File: src/rtl/kt_solver_param.sv
`default_nettype none
// ============================================================================
// Module   : kt_solver_param
// Purpose  : Parametrised knight's-tour solver. Accepts a prefix path of a
//            knight on an N x N board, completes it with a depth-first search
//            in a programmable direction priority and streams the full path.
//            Unsolvable prefixes produce a single failure-report cycle.
// Revision : 1.0 - initial release
// ----------------------------------------------------------------------------
// Parameters
//   N             board side, 5..8
//   MW            step-count width, 2**MW > N*N
// Ports
//   clk           rising-edge clock
//   rst_n         asynchronous active-low reset
//   in_valid      prefix strobe, one cell per cycle
//   in_x, in_y    prefix cell
//   move_num      prefix length (sampled on first in_valid cycle)
//   priority_num  first direction tried at every cell (sampled likewise)
//   out_valid     result strobe
//   out_x, out_y  path cell for move_out
//   move_out      1-based step index (0 on failure / idle)
//   out_fail      failure-report flag
// ============================================================================
module kt_solver_param #(
  parameter int N  = 5,
  parameter int MW = 5
) (
  input  logic          clk,
  input  logic          rst_n,
  input  logic          in_valid,
  input  logic [2:0]    in_x,
  input  logic [2:0]    in_y,
  input  logic [MW-1:0] move_num,
  input  logic [2:0]    priority_num,
  output logic          out_valid,
  output logic [2:0]    out_x,
  output logic [2:0]    out_y,
  output logic [MW-1:0] move_out,
  output logic          out_fail
);

  localparam int            CELLS   = N * N;
  localparam int            IW      = (CELLS > 1) ? $clog2(CELLS) : 1;
  localparam logic [MW-1:0] C_CELLS = MW'(CELLS);
  localparam logic [3:0]    C_N     = 4'(N);

  typedef enum logic [2:0] {
    S_IDLE  = 3'd0,
    S_INPUT = 3'd1,
    S_WALK  = 3'd2,
    S_OUT   = 3'd3,
    S_FAIL  = 3'd4
  } state_t;

  state_t r_state;
  state_t w_state_n;

  // Path stack, per-step direction stack and visited map
  logic [2:0]       r_px   [CELLS];
  logic [2:0]       r_py   [CELLS];
  logic [2:0]       r_dstk [CELLS];
  logic [CELLS-1:0] r_vis;

  logic [MW-1:0] r_depth;
  logic [MW-1:0] r_mnum;
  logic [2:0]    r_prio;
  logic [2:0]    r_dir;
  logic          r_exh;     // all 8 directions of the top cell tried

  logic          r_out_valid;
  logic          r_out_fail;
  logic [2:0]    r_out_x;
  logic [2:0]    r_out_y;
  logic [MW-1:0] r_move_out;

  function automatic logic [IW-1:0] cell_idx(input logic [2:0] x, input logic [2:0] y);
    return IW'(int'(y) * N + int'(x));
  endfunction

  // --------------------------------------------------------------------------
  // Candidate evaluation from the top of the path stack
  // --------------------------------------------------------------------------
  logic [IW-1:0] w_top;
  logic [IW-1:0] w_par;
  logic [IW-1:0] w_wr;
  logic [2:0]    w_tx;
  logic [2:0]    w_ty;
  logic [3:0]    w_dx;
  logic [3:0]    w_dy;
  logic [3:0]    w_cx;
  logic [3:0]    w_cy;
  logic [IW-1:0] w_cidx;
  logic          w_cand_ok;
  logic          w_full;
  logic          w_last_push;
  logic          w_pop_fail;
  logic [2:0]    w_dir_nx;
  logic [2:0]    w_par_nx;

  assign w_top = IW'(r_depth - MW'(1));
  assign w_par = IW'(r_depth - MW'(2));
  assign w_wr  = IW'(r_depth);
  assign w_tx  = r_px[w_top];
  assign w_ty  = r_py[w_top];

  always_comb begin
    w_dx = 4'h0;
    w_dy = 4'h0;
    case (r_dir)
      3'd0:    begin w_dx = 4'hF; w_dy = 4'h2; end
      3'd1:    begin w_dx = 4'h1; w_dy = 4'h2; end
      3'd2:    begin w_dx = 4'h2; w_dy = 4'h1; end
      3'd3:    begin w_dx = 4'h2; w_dy = 4'hF; end
      3'd4:    begin w_dx = 4'h1; w_dy = 4'hE; end
      3'd5:    begin w_dx = 4'hF; w_dy = 4'hE; end
      3'd6:    begin w_dx = 4'hE; w_dy = 4'hF; end
      default: begin w_dx = 4'hE; w_dy = 4'h1; end
    endcase
  end

  // Signed 4-bit arithmetic: bit 3 set means negative or >= 8, both off-board
  assign w_cx      = {1'b0, w_tx} + w_dx;
  assign w_cy      = {1'b0, w_ty} + w_dy;
  assign w_cidx    = cell_idx(w_cx[2:0], w_cy[2:0]);
  assign w_cand_ok = !w_cx[3] && (w_cx < C_N) && !w_cy[3] && (w_cy < C_N) && !r_vis[w_cidx];

  assign w_full      = (r_depth == C_CELLS);
  assign w_last_push = ((r_depth + MW'(1)) == C_CELLS);
  assign w_pop_fail  = (r_depth <= r_mnum);   // prefix cells are never popped
  assign w_dir_nx    = r_dir + 3'd1;
  assign w_par_nx    = r_dstk[w_par] + 3'd1;

  logic w_start;
  logic w_append;
  logic w_walk;
  logic w_accept;
  logic w_pop;

  assign w_start  = (r_state == S_IDLE) && in_valid;
  assign w_append = (r_state == S_INPUT) && in_valid && !w_full;
  assign w_walk   = (r_state == S_WALK) && !w_full;
  assign w_accept = w_walk && !r_exh && w_cand_ok;
  assign w_pop    = w_walk && r_exh && !w_pop_fail;

  // --------------------------------------------------------------------------
  // State machine
  // --------------------------------------------------------------------------
  always_ff @(posedge clk or negedge rst_n) begin
    if (!rst_n) r_state <= S_IDLE;
    else        r_state <= w_state_n;
  end

  always_comb begin
    w_state_n = r_state;
    case (r_state)
      S_IDLE:  if (in_valid) w_state_n = S_INPUT;
      S_INPUT: if (!in_valid) w_state_n = S_WALK;
      S_WALK: begin
        if (w_full)                       w_state_n = S_OUT;
        else if (r_exh && w_pop_fail)     w_state_n = S_FAIL;
        else if (w_accept && w_last_push) w_state_n = S_OUT;
      end
      S_OUT:   if (r_move_out == C_CELLS) w_state_n = S_IDLE;
      S_FAIL:  w_state_n = S_IDLE;
      default: w_state_n = S_IDLE;
    endcase
  end

  // --------------------------------------------------------------------------
  // Path and direction stacks (contents only meaningful below r_depth)
  // --------------------------------------------------------------------------
  always_ff @(posedge clk) begin
    if (w_start) begin
      r_px[0] <= in_x;
      r_py[0] <= in_y;
    end else if (w_append) begin
      r_px[w_wr] <= in_x;
      r_py[w_wr] <= in_y;
    end else if (w_accept) begin
      r_px[w_wr]    <= w_cx[2:0];
      r_py[w_wr]    <= w_cy[2:0];
      r_dstk[w_top] <= r_dir;
    end
  end

  // --------------------------------------------------------------------------
  // Search control
  // --------------------------------------------------------------------------
  always_ff @(posedge clk or negedge rst_n) begin
    if (!rst_n) begin
      r_vis   <= '0;
      r_depth <= '0;
      r_mnum  <= '0;
      r_prio  <= '0;
      r_dir   <= '0;
      r_exh   <= 1'b0;
    end else begin
      if (w_start) begin
        r_vis                    <= '0;
        r_vis[cell_idx(in_x, in_y)] <= 1'b1;
        r_depth                  <= MW'(1);
        r_mnum                   <= move_num;
        r_prio                   <= priority_num;
      end else if (w_append) begin
        r_vis[cell_idx(in_x, in_y)] <= 1'b1;
        r_depth                  <= r_depth + MW'(1);
      end else if ((r_state == S_INPUT) && !in_valid) begin
        r_dir <= r_prio;
        r_exh <= 1'b0;
      end else if (w_pop) begin
        r_vis[cell_idx(w_tx, w_ty)] <= 1'b0;
        r_depth                  <= r_depth - MW'(1);
        // Parent resumes at its stored direction + 1 unless that wraps too
        if (w_par_nx == r_prio) begin
          r_exh <= 1'b1;
        end else begin
          r_dir <= w_par_nx;
          r_exh <= 1'b0;
        end
      end else if (w_accept) begin
        r_vis[w_cidx] <= 1'b1;
        r_depth       <= r_depth + MW'(1);
        r_dir         <= r_prio;
      end else if (w_walk && !r_exh) begin
        if (w_dir_nx == r_prio) r_exh <= 1'b1;
        else                    r_dir <= w_dir_nx;
      end
    end
  end

  // --------------------------------------------------------------------------
  // Registered outputs, loaded from the next state so they align with it
  // --------------------------------------------------------------------------
  logic [IW-1:0] w_oidx;
  logic [MW-1:0] w_omove;

  assign w_oidx  = (r_state == S_OUT) ? IW'(r_move_out) : '0;
  assign w_omove = (r_state == S_OUT) ? (r_move_out + MW'(1)) : MW'(1);

  always_ff @(posedge clk or negedge rst_n) begin
    if (!rst_n) begin
      r_out_valid <= 1'b0;
      r_out_fail  <= 1'b0;
      r_out_x     <= '0;
      r_out_y     <= '0;
      r_move_out  <= '0;
    end else begin
      r_out_valid <= 1'b0;
      r_out_fail  <= 1'b0;
      r_out_x     <= '0;
      r_out_y     <= '0;
      r_move_out  <= '0;
      if (w_state_n == S_OUT) begin
        r_out_valid <= 1'b1;
        r_out_x     <= r_px[w_oidx];
        r_out_y     <= r_py[w_oidx];
        r_move_out  <= w_omove;
      end else if (w_state_n == S_FAIL) begin
        r_out_valid <= 1'b1;
        r_out_fail  <= 1'b1;
      end
    end
  end

  assign out_valid = r_out_valid;
  assign out_fail  = r_out_fail;
  assign out_x     = r_out_x;
  assign out_y     = r_out_y;
  assign move_out  = r_move_out;

endmodule
`default_nettype wire

File: config.mk
export PLATFORM = ihp-sg13g2
export DESIGN_NAME = kt_solver_param
export DESIGN_NICKNAME = d
export VERILOG_FILES = /design/src/rtl/kt_solver_param.sv
export SDC_FILE = /design/constraint.sdc
export NUM_CORES = 1
export LEC_CHECK = 0
export ABC_AREA = 1
export BUFFER_PORTS_ARGS = -buffer_cell sg13g2_buf_2
export CORE_ASPECT_RATIO = 0.6
export CORE_UTILIZATION = 35
export CTS_CLUSTER_DIAMETER = 200
export DETAILED_ROUTE_END_ITERATION = 10
export GPL_TIMING_DRIVEN = 0
export SYNTH_ARGS = -nofsm -noshare
export SYNTH_HDL_FRONTEND = slang
export SYNTH_SLANG_ARGS = --single-unit
File: constraint.sdc
create_clock -name clk -period 8.1 [get_ports clk]
set_input_delay 0.81 -clock clk [delete_from_list [all_inputs] [get_ports clk]]
set_output_delay 0.81 -clock clk [all_outputs]
set_load 0.02 [all_outputs]
[After elaboration in Yosys (flattened, before gate mapping)]
Memories as Yosys holds them, arrays and structs flattened.
Cells that the tools add are included.
Storage, ports and cells
  output and inout port bits: 13
  memories kept: 3
  flip-flop bits (word level): 58
  word-level logic and storage cells: 172
  memory bits (writable): 225
  bits of input ports: 17
Memory list
  r_dstk: depth 25, bits a word 3, read ports 1, clocked after memory_dff 0, write ports 1, line 62  | logic [2:0] r_dstk [CELLS];
  r_px: depth 25, bits a word 3, read ports 2, clocked after memory_dff 0, write ports 1, line 60  | logic [2:0] r_px [CELLS];
  r_py: depth 25, bits a word 3, read ports 2, clocked after memory_dff 0, write ports 1, line 61  | logic [2:0] r_py [CELLS];
Operators by class
  equality and inequality tests: 20
  order comparisons: 9
  muxes and demuxes: 64
  add/sub/neg operators: 11
  bitwise logic cells: 8
  reduce and logical (&&, ||, !) cells: 42
  multiply operators: 3
Operator list (number)
  two-way mux 25 bit: 5
  two-way mux 3 bit: 18
  two-way mux 5 bit: 10
  bitwise OR 25 bit: 2
  AND 25 bit: 1
  inverter 25 bit: 1
  two-way mux 1 bit: 24
  one-hot mux 4 bit (3 select lines): 2
  logical AND 1 bit: 18
  less-than comparator 5 x 6 -> 1 bit (second input constant): 3
  adder 5 x 3 -> 5 bit: 3
  demux 1 bit (select 5 bit): 3
  == test 3 x 2 -> 1 bit (second input constant): 5
  == test 5 bit (second input constant): 3
  >= comparator 5 x 1 -> 1 bit (second input constant): 3
  multiplier 3 x 3 -> 5 bit (second input constant): 3
  == test 3 bit (second input constant): 4
  one-hot mux 3 bit (4 select lines): 1
  OR reduction 2 bit: 6
  adder 5 x 1 -> 5 bit (second input constant): 2
  AND reduction 5 bit: 2
  adder 3 x 4 -> 4 bit: 2
  less-than comparator 4 x 3 -> 1 bit (second input constant): 2
  nonzero test 4 bit: 2
  17 further kinds: 32

[Depth between registers and ports, before layout]
Gate-level depths: netlist (run 1).
  depth in word-level cells: 19
  gate-level depth with buffers: 44
  gate-level depth less buffers: 38

[Least setup slack after synthesis (run 1)]
Ideal clock, no wire load.
  kind: register to register
  start point: register r_depth[1]
  end point: memory r_px[22][2]
  clock period less this slack: 3.224 ns
  setup slack: 4.876 ns
  data arrival time: 3.106 ns
  path buffers: 10
  stages on the path, launching flop included: 36
  cells stage by stage: dfrbpq_1 > buf_8 > nor2_2 > buf_8 > nand4_1 > nand2_2 > buf_8 > nand3_1 > buf_8 > a21o_1 > nand3_1 > buf_2 > xnor2_1 > xor2_1 > nand3_1 > xor2_1 > nor2b_2 > nor2b_2 > nor2b_2 > nor2_2 > buf_8 > nand2_2 > nor2_2 > inv_4 > nor2b_2 > nor2b_2 > nand3_1 > buf_8 > nand2_2 > buf_8 > nand3_1 > nor2b_2 > buf_8 > buf_8 > nand3_1 > nand2_2
Between the ends
  word-level cells in the longest chain between the ends: 17
  elaborated cells between the ends (all ways): 37
  classes of those cells: add/sub (4); mul (1); order compare (2); eq/ne (1); mux (13); bitwise (1); reduce/logical (13); memory (2)
Ends and longest elaborated chain
  start, declared: line 65  | logic [MW-1:0] r_depth;
  start signal, assigned: line 207  | r_depth <= r_depth + MW'(1);
  start signal, assigned: line 213  | r_depth <= r_depth - MW'(1);
  start signal, assigned: line 223  | r_depth <= r_depth + MW'(1);
  subtractor 5 x 1 -> 5 bit: line 101  | assign w_top = IW'(r_depth - MW'(1));
  memory read (25 x 3 bit)
  adder 3 x 4 -> 4 bit: line 124  | assign w_cy = {1'b0, w_ty} + w_dy;
  multiplier 3 x 3 -> 5 bit: line 78  | return IW'(int'(y) * N + int'(x));
  adder 5 x 3 -> 5 bit: line 78
  binary-select mux 1 bit (select 5 bit): line 126  | assign w_cand_ok = !w_cx[3] && (w_cx < C_N) && !w_cy[3] && (w_cy < C_N) && !r_vis[w_cidx];
  two-way mux 1 bit (implied by the code): line 126
  logical NOT 1 bit: line 126
  logical AND 1 bit: line 126
  logical AND 1 bit: line 143  | assign w_accept = w_walk && !r_exh && w_cand_ok;
  two-way mux 1 bit: line 180  | end else if (w_accept) begin
  two-way mux 1 bit: line 177  | end else if (w_append) begin
  two-way mux 1 bit: line 174  | if (w_start) begin
  two-way mux 1 bit (implied by the code): line 181  | r_px[w_wr] <= w_cx[2:0];
  bitwise OR 1 bit (no line)
  OR reduction 3 bit (no line)
  two-way mux 3 bit (no line), or another cell as far along
  end, declared: line 60
Several ways; a longest one is shown, not always the timed one. The select of a mux whose other input is x is not followed.

[Worst setup path in the final report (run 1)]
  start point: register r_depth[1]
  end point: memory r_px[9][1]
Same word-level chain as after synthesis.

==> impl_metrics.tcl, run 1 <==
set metrics [dict create \
    cts_setup_buffers 0 \
    place_inst 2846 \
    die_x_um 435 \
    grt_max_degree 9 \
    hpwl_mm 78.3 \
    cp_max_fo 8 \
    skew_ps 6.72 \
    drv_cap 0 \
    drc 0 \
    status "finished, final reports clean" \
    antenna_found_initial 0 \
    r2r_start "r_depth[1]" \
    n_antenna_cell 0 \
    via_per_inst 6.24 \
    die_h_um 275 \
    num_rows 63 \
    metal2_length_mm 35.7 \
    routed_wl_mm 97.3 \
    track_usage_pct 10.3 \
    min_from "r_px[16][0]" \
    syn_to_final_growth_pct 15.2 \
    min_to "r_px[16][0]" \
    ys.warnings.count 2 \
    timing.setup.tns_ps 0 \
    grt_pass1_wl_mm 139 \
    vias 18100 \
    relSlewSlack_pct 81.7 \
    crit_path_end_kind "register" \
    metal3RoutedLength_mm 53.4 \
    cts_tree "built" \
    top_layer "Metal5" \
    finalNetCount 2909 \
    timing.final.crit_period_ps 5900 \
    n_tap_cell 0 \
    path_clk_slew_ps 30 \
    hp-class "reg2reg" \
    root_buffer "buf_16" \
    worstSetupStartpointType "register" \
    overflow 0 \
    cts_max_path_buffers 3 \
    die-area_mm2 0.120 \
    drt_first_pass_iters 5 \
    ctsResizeCount 0 \
    initial_core_util_pct 35.3 \
    reg2reg_slack_ps 2200 \
    yosysUniqueCellTypes 33 \
    numPortBuffers 27 \
    drt-initial-drc-count 1267 \
    htreeDepth 3 \
    cp_slowest_cell "buf_1" \
    worst_pin_slew_ps 458 \
    min_period_over_period_pct 72.8 \
    rsz0062_at_grt "false" \
    arrival_ps 6050 \
    instances_no_fill 2896 \
    slowest_delay_ps 300 \
    grt_pass1_vias 18300 \
    ant_nets 0 \
    worst-setup-path-type "reg2reg" \
    final_max_slew_viol_count 0 \
    coreArea_mm2 0.0951 \
    setup_viol 0 \
    cts-buffers-inserted 44 \
    clock.fmax_mhz 169 \
    critPathRequiredTime_ps 8250 \
    reg2reg_to "r_px[9][1]" \
    yosys_most_used_dff "dfrbpq_1" \
    holdPathStages 2 \
    ys_seq_area_share_pct 40.7 \
    place_congestion 0.561 \
    ioPinCount 30 \
    clkLatencyLatePin_ps 280 \
    syn_avg_cell_area_um2 13.7 \
    drv_fanout 0 \
    final_layout_size_suffix_gt1_share_pct 17.9 \
    fin_hold_ws_ps 287 \
    hold_buffers 0 \
    netlist_instances 2457 \
    wl_metal4_mm 4.76 \
    clock-sinks 279 \
    syn_area_mm2 0.0336 \
    wire_per_inst_um 33.6 \
    reg2reg_depth 45 \
    synth-seq-cells 279 \
    hold_violations 0 \
    cp_common_cell "buf_1" \
]
kinds of logic (layout without fill, tap and decap cells):
logic type | after synthesis | after routing | synth area share (%)
other | 1 | 222 | 0.0216
buffers and inverters | 373 | 591 | 9.72
muxes | 13 | 13 | 0.703
DFF | 279 | 279 | 40.7
AOI/OAI and AO/OA | 526 | 526 | 15.1
and+or+nand+nor | 1226 | 1226 | 32.0
xor gates and xnor gates | 39 | 39 | 1.69
how the worst max path moves through the flow:
| stage | startpoint | end | slack [ps] | cells past startpoint |
|---|---|---|---|---|
| 6_report | r_depth[1] | r_px[9][1] | 2200 | 45 |
| 5_1_grt | r_depth[1] | r_px[9][1] | 1920 | 45 |
| 4_1_cts | r_depth[0] | r_px[9][1] | 2350 | 43 |
| 3_5_place_dp | r_depth[0] | r_px[9][1] | 2400 | 43 |
| 3_3_place_gp | r_depth[0] | r_px[9][1] | 3960 | 35 |
| 2_1_floorplan | r_depth[1] | r_px[22][2] | 4880 | 35 |
flip-flops by register name (all words and copies together), names as in the netlist, 2 cells and up:
signal / count
r_prio: 3
r_mnum: 5
r_depth: 5
r_dstk: 72
out_x: 3
r_py: 75
r_vis: 25
r_dir: 3
r_state: 2
r_px: 75
out_y: 3
move_out: 5
final cells by class:
class / count / area [um^2]
flip-flops and latches: 279 / 13700
multi-input cells: 1804 / 16600
fillers: 6047 / 56400
clock inverters: 1 / 5.44
plain buffers: 182 / 2140
inverters: 191 / 1120
clock buffers: 49 / 2220
tie cells: 222 / 1610
repair buffers: 168 / 1270
cell usage after synthesis, types with 6 or more instances:
| master | n | area share [%] |
|---|---|---|
| inv_1 | 171 | 2.8 |
| a22oi_1 | 103 | 3.3 |
| nor2_2 | 28 | 0.91 |
| inv_4 | 10 | 0.32 |
| o21ai_1 | 252 | 6.8 |
| nor3_1 | 33 | 0.89 |
| xor2_1 | 8 | 0.35 |
| a21oi_1 | 149 | 4.0 |
| inv_2 | 9 | 0.19 |
| mux2_1 | 13 | 0.70 |
| nor2b_1 | 17 | 0.46 |
| nand3_1 | 195 | 5.3 |
| nand4_1 | 21 | 0.68 |
| dfrbpq_1 | 279 | 41 |
| a221oi_1 | 12 | 0.52 |
| xnor2_1 | 31 | 1.3 |
| buf_4 | 33 | 1.4 |
| nand2b_1 | 61 | 1.6 |
| nand2_2 | 279 | 9.1 |
| buf_2 | 31 | 0.84 |
| buf_1 | 86 | 1.9 |
| buf_8 | 32 | 2.2 |
| nor2b_2 | 11 | 0.42 |
| a21oi_2 | 6 | 0.26 |
| nand2_1 | 445 | 9.6 |
| nor2_1 | 125 | 2.7 |
cells in the final DEF (no fill, tap or decap), drive strengths merged, types with 2 or more instances in the layout:
master  count
dfrbpq    279
nand2b     61
nand3     195
a21o        4
xnor2      31
a21oi     155
nor2      153
buf       399
inv       192
o21ai     252
and2        5
nor2b      28
a221oi     12
a22oi     103
mux2       13
nand4      21
nor3       36
nor4        2
xor2        8
tiehi     222
nand2     724
per-stage QoR:
| stage | setup WS (ps) | utilization [%] | cell area [um^2] |
|---|---|---|---|
| 3_3_place_gp | 3960 | 37.2 | 35400 |
| 4_1_cts | 2350 | 40.7 | 38700 |
| 6_report | 2200 | 40.7 | 38700 |
| 2_1_floorplan | 4880 | - | 35200 |
| 5_1_grt | 1920 | 40.7 | 38700 |
| 3_5_place_dp | 2400 | 38.3 | 36400 |
layer usage:
metal	vias up	track usage [%]
Metal1	8940	-
Metal2	8213	18.1
Metal3	777	21.1
Metal5	-	1.08
Metal4	135	0.371
worst max-delay path, delay by kind of cell (launching register included):
family        cells  cell delay (ps)
flops             1              190
buf+inv          21             3230
simple gates     21             1810
xor+xnor          3              540
Power of run 1 is left out: the tool's default activity adds up to more than one toggle a clock period on the data nets, which glitch-free logic cannot reach.
==> inputs of run 2 (changes only) <==
==> constraint.sdc (replaced) <==
create_clock -name clk -period 5.7 [get_ports clk]
set_input_delay 0.57 -clock clk [delete_from_list [all_inputs] [get_ports clk]]
set_output_delay 0.57 -clock clk [all_outputs]
set_load 0.02 [all_outputs]
==> run 2 against run 1 <==
Compared with the run above:
- flip-flop and latch count stayed put
- via count hardly changed
- final cell count hardly changed
- critical endpoint unchanged
- highest routed layer unchanged
==> impl_metrics.tcl, run 2 (synthesis gave the netlist of run 1 again) <==
set metrics [dict create \
    vias 18000 \
    htreeDepth 3 \
    min_period_over_period_pct 96.1 \
    stdcell_area_mm2 0.0387 \
    numPortBuffers 27 \
    antenna_found_initial 0 \
    grt_pass1_wl_mm 139 \
    arrival_ps 5630 \
    wire_per_inst_um 33.6 \
    final_layout_size_suffix_gt1_share_pct 18.2 \
    n_antenna_cell 0 \
    finalNetCount 2911 \
    mostFrequentLayoutCell "nand2_1" \
    clock-sinks 279 \
    via_per_inst 6.23 \
    clkLatencyLatePin_ps 280 \
    skew_ps 7.04 \
    hp-class "reg2reg" \
    syn_to_final_growth_pct 15.3 \
    cts_tree "built" \
    cp_max_fo 8 \
    die-area_mm2 0.120 \
    final_max_slew_viol_count 0 \
    cts-buffers-inserted 44 \
    root_buffer "buf_16" \
    status "finished, final reports clean" \
    worst_pin_slew_ps 438 \
    grt_pass1_vias 18300 \
    setup_viol 0 \
    crit_path_end_kind "register" \
    overflow 0 \
    drv_cap 0 \
    coreArea_mm2 0.0951 \
    worst-setup-path-type "reg2reg" \
    grt_max_degree 9 \
    hold_violations 0 \
    ioPinCount 30 \
    track_usage_pct 10.3 \
    n_tap_cell 0 \
    die_x_um 435 \
    n_fill_cell 6045 \
    routed_wl_mm 97.3 \
    drt_first_pass_iters 5 \
    timing.final.crit_period_ps 5480 \
    drt-initial-drc-count 1292 \
    clock.fmax_mhz 183 \
    place_area_mm2 0.0364 \
    slowest_delay_ps 240 \
    cts_max_path_buffers 3 \
    timing.setup.tns_ps 0 \
    critPathRequiredTime_ps 5850 \
    relSlewSlack_pct 82.6 \
    layout_common_cells "nand2_1 (445), nand2_2 (279), dfrbpq_1 (279)" \
    cp_slowest_cell "buf_1" \
    cp_common_cell "buf_8" \
    drc 0 \
    drv_fanout 0 \
    hold_buffers 0 \
    initial_core_util_pct 35.3 \
    reg.largest.list "r_px (75), r_py (75), r_dstk (72)" \
    path_clk_slew_ps 30 \
    worstSetupStartpointType "register" \
    place_congestion 0.561 \
    hpwl_mm 78.3 \
    die_h_um 275 \
    ant_nets 0 \
    num_rows 63 \
]
==> run 2: final timing paths <==
| path | cells after the start | start | slack (ps) | endpoint |
|---|---|---|---|---|
| max | 43 | r_depth[1] | 220 | r_px[9][1] |
| min reg2reg | 2 | r_dstk[17][2] | 290 | r_dstk[17][2] |
| max in group asynchronous | 5 | rst_n | 4300 | r_dir[2] |
| max reg2reg | 43 | r_depth[1] | 220 | r_px[9][1] |
| min in group asynchronous | 2 | rst_n | 760 | move_out[0] |
| min | 2 | r_dstk[17][2] | 290 | r_dstk[17][2] |
==> run 2: routing by layer <==
metal	wire (um)	global-route usage (%)	vias up
Metal5	3460	1.08	-
Metal4	4690	0.371	129
Metal3	53400	21.1	775
Metal2	35700	18.1	8202
Metal1	-	-	8941
==> run 2: cell type report <==
class	count	area, um^2	share of cell area [%]
Buffer	182	2140	5.53
Clock buffer	49	2220	5.74
Inverter	191	1120	2.90
Tie cell	222	1610	4.16
Clock inverter	1	5.44	0.0141
Timing Repair Buffer	170	1300	3.36
Sequential cell	279	13700	35.3
Multi-Input combinational cell	1804	16600	43.0
==> run 2: per-stage QoR <==
step | cells | setup slack (ps) | hold slack, ps | utilization [%]
after floorplan | 2678 | 2480 | 268 | -
after global placement | 2705 | 1560 | 276 | 37.2
after detailed placement | 2846 | -3.48 | 281 | 38.3
after CTS | 2896 | 0.709 | 289 | 40.7
after global routing | 2898 | -24.8 | 301 | 40.7
final | 2898 | 221 | 287 | 40.7
==> run 2: timing repair <==
item,4_1_cts,5_1_grt
setup buffers,0,2
cloned,0,0
pin swaps,0,1
endpoints found under the setup margin,1,109
gates resized for setup,1,8
==> run 2: worst max-delay path, delay by kind of cell, from the launching register on <==
kind                   cells  cell delay (ps)
buffers and inverters     21             2720
AND/OR/NAND/NOR           17             1690
XOR/XNOR                   3              490
AO/OA/AOI/OAI              2              250
flip-flops                 1              180
Power of run 2 is left out for the same reason.
==> inputs of run 3 (changes only) <==
--- a/config.mk
+++ b/config.mk
@@ -7,6 +7,7 @@
 export LEC_CHECK = 0
 export ABC_AREA = 1
 export BUFFER_PORTS_ARGS = -buffer_cell sg13g2_buf_2
+export CAP_MARGIN = 25
 export CORE_ASPECT_RATIO = 0.6
 export CORE_UTILIZATION = 35
 export CTS_CLUSTER_DIAMETER = 200
==> constraint.sdc (replaced) <==
create_clock -name clk -period 4.8 [get_ports clk]
set_input_delay 0.48 -clock clk [delete_from_list [all_inputs] [get_ports clk]]
set_output_delay 0.48 -clock clk [all_outputs]
set_load 0.02 [all_outputs]
==> run 3 against run 2 <==
Compared with the run above:
- worst hold slack improved by 0.86 ps
- routed wire length up 0.88%
- design area is 1.1% higher
- critical path depth down 1
- flip-flop and latch count is the same
- via count rose by 0.74%
- largest cell class unchanged
==> impl_metrics.tcl, run 3 (synthesis gave the netlist of run 1 again) <==
set metrics [dict create \
    num_rows 63 \
    grt_pass1_wl_mm 139 \
    timing.final.crit_period_ps 4630 \
    coreArea_mm2 0.0951 \
    cts_tree "built" \
    n_antenna_cell 0 \
    arrival_ps 4780 \
    hold_violations 0 \
    critPathRequiredTime_ps 4960 \
    hp-class "reg2reg" \
    cts-buffers-inserted 44 \
    holdPathStages 2 \
    final_max_slew_viol_count 0 \
    n_tap_cell 0 \
    reg2reg_to "r_py[1][2]" \
    hpwl_mm 78.3 \
    metal2_usage_pct 18.2 \
    clock-sinks 279 \
    finalNetCount 2929 \
    rsz0062_at_grt "false" \
    numPortBuffers 27 \
    utilization_pct 41.1 \
    cp_common_cell "buf_8" \
    clock.fmax_mhz 216 \
    die_x_um 435 \
    min_from "r_dstk[17][2]" \
    layout_common_cells "nand2_1 (445), nand2_2 (279), dfrbpq_1 (279)" \
    mostFrequentLayoutCell "nand2_1" \
    worstSetupStartpointType "register" \
    drv_fanout 0 \
    grt_util_metal3_pct 21.2 \
    reg.largest.list "r_px (75), r_py (75), r_dstk (72)" \
    die_h_um 275 \
    initial_core_util_pct 35.3 \
    syn_to_final_growth_pct 16.5 \
    worst-setup-path-type "reg2reg" \
    routed_wl_mm 98.1 \
    clkLatencyLatePin_ps 280 \
    reg2reg_depth 42 \
    cts_max_path_buffers 3 \
    overflow 0 \
    gr-usage-metal4_pct 0.357 \
    worst_pin_slew_ps 445 \
    hold_buffers 0 \
    crit_family "simple AND/OR/NAND/NOR gates" \
    htreeDepth 3 \
    top_usage_layer "Metal3" \
    critPathBufInv 18 \
    root_buffer "buf_16" \
    status "finished, final reports clean" \
    wire_per_inst_um 33.7 \
    antenna_found_initial 0 \
    grt_max_degree 9 \
    drc 0 \
    setup_viol 0 \
    drt_first_pass_iters 5 \
    vias 18200 \
    cp_slowest_cell "nor2_2" \
    grt_pass1_vias 18300 \
    min_period_over_period_pct 96.4 \
    track_usage_pct 10.4 \
    reg2reg_slack_ps 170 \
    skew_ps 8.53 \
    crit_path_end_kind "register" \
    drv_cap 0 \
    final_layout_size_suffix_gt1_share_pct 19.6 \
    min_to "r_dstk[17][2]" \
    via_per_inst 6.23 \
    slowest_delay_ps 240 \
    relSlewSlack_pct 82.3 \
    drt-initial-drc-count 1222 \
    place_congestion 0.561 \
    ant_nets 0 \
    r2r_start "r_depth[2]" \
    cp_max_fo 8 \
    die-area_mm2 0.120 \
    path_clk_slew_ps 30 \
    ioPinCount 30 \
]
-- run 3: changes by cell type in the layout (fill, tap and decap cells not counted) --
cell    change
buf_4      +19
nor3_2      +1
buf_2      +16
nor2_1      -1
nor3_1      -1
buf_1      -24
nor2_2      +1
buf_8       +7
-- run 3: layer usage --
layer   wire, um  share of wire, %  vias up
Metal1         -                 -     8977
Metal2     36400                37     8312
Metal3     53600                55      744
Metal4      4470               4.6      147
Metal5      3590               3.7        -
-- run 3: worst max path at each step --
stage                     startpoint           to  cells past startpoint
final                     r_depth[2]   r_py[1][2]                     42
after global routing      r_depth[2]   r_px[8][0]                     41
after CTS                 r_depth[0]   r_px[9][1]                     45
after detailed placement  r_depth[0]   r_px[9][1]                     43
after global placement    r_depth[0]   r_px[9][1]                     35
after floorplan           r_depth[1]  r_px[22][2]                     35
-- run 3: worst register-to-register path, delay by kind of cell, from the launching register on --
kind,cells,stage delay [ps]
and+or+nand+nor,21,1950
buffers and inverters,18,1880
xor gates and xnor gates,3,490
DFF,1,180
-- run 3: stage by stage --
step	std cells	worst slack (ps)	setup TNS (ps)	cell area, um^2	hold WS, ps
finish	2916	175	0	39100	287
global route	2916	1.55	0	39100	301
CTS	2904	0.988	0	38900	289
detailed placement	2846	-903	-88100	36400	281
global placement	2705	663	0	35400	276
floorplan	2678	1580	0	35200	268
-- run 3: cell type report --
| type | count | area (um^2) |
|---|---|---|
| Multi-Input combinational cell | 1804 | 16600 |
| Timing Repair Buffer | 188 | 1700 |
| Sequential cell | 279 | 13700 |
| Clock inverter | 1 | 5.44 |
| Tie cell | 222 | 1610 |
| Inverter | 191 | 1120 |
| Clock buffer | 49 | 2220 |
| Buffer | 182 | 2150 |
| Fill cell | 6025 | 56000 |
-- run 3: timing repair --
| action | CTS | global route |
|---|---|---|
| pin swaps | 7 | 12 |
| gates resized for setup | 43 | 37 |
| setup endpoints to repair | 181 | 161 |
| cloned | 0 | 0 |
| setup buffers | 8 | 12 |
Power of run 3 is left out for the same reason.
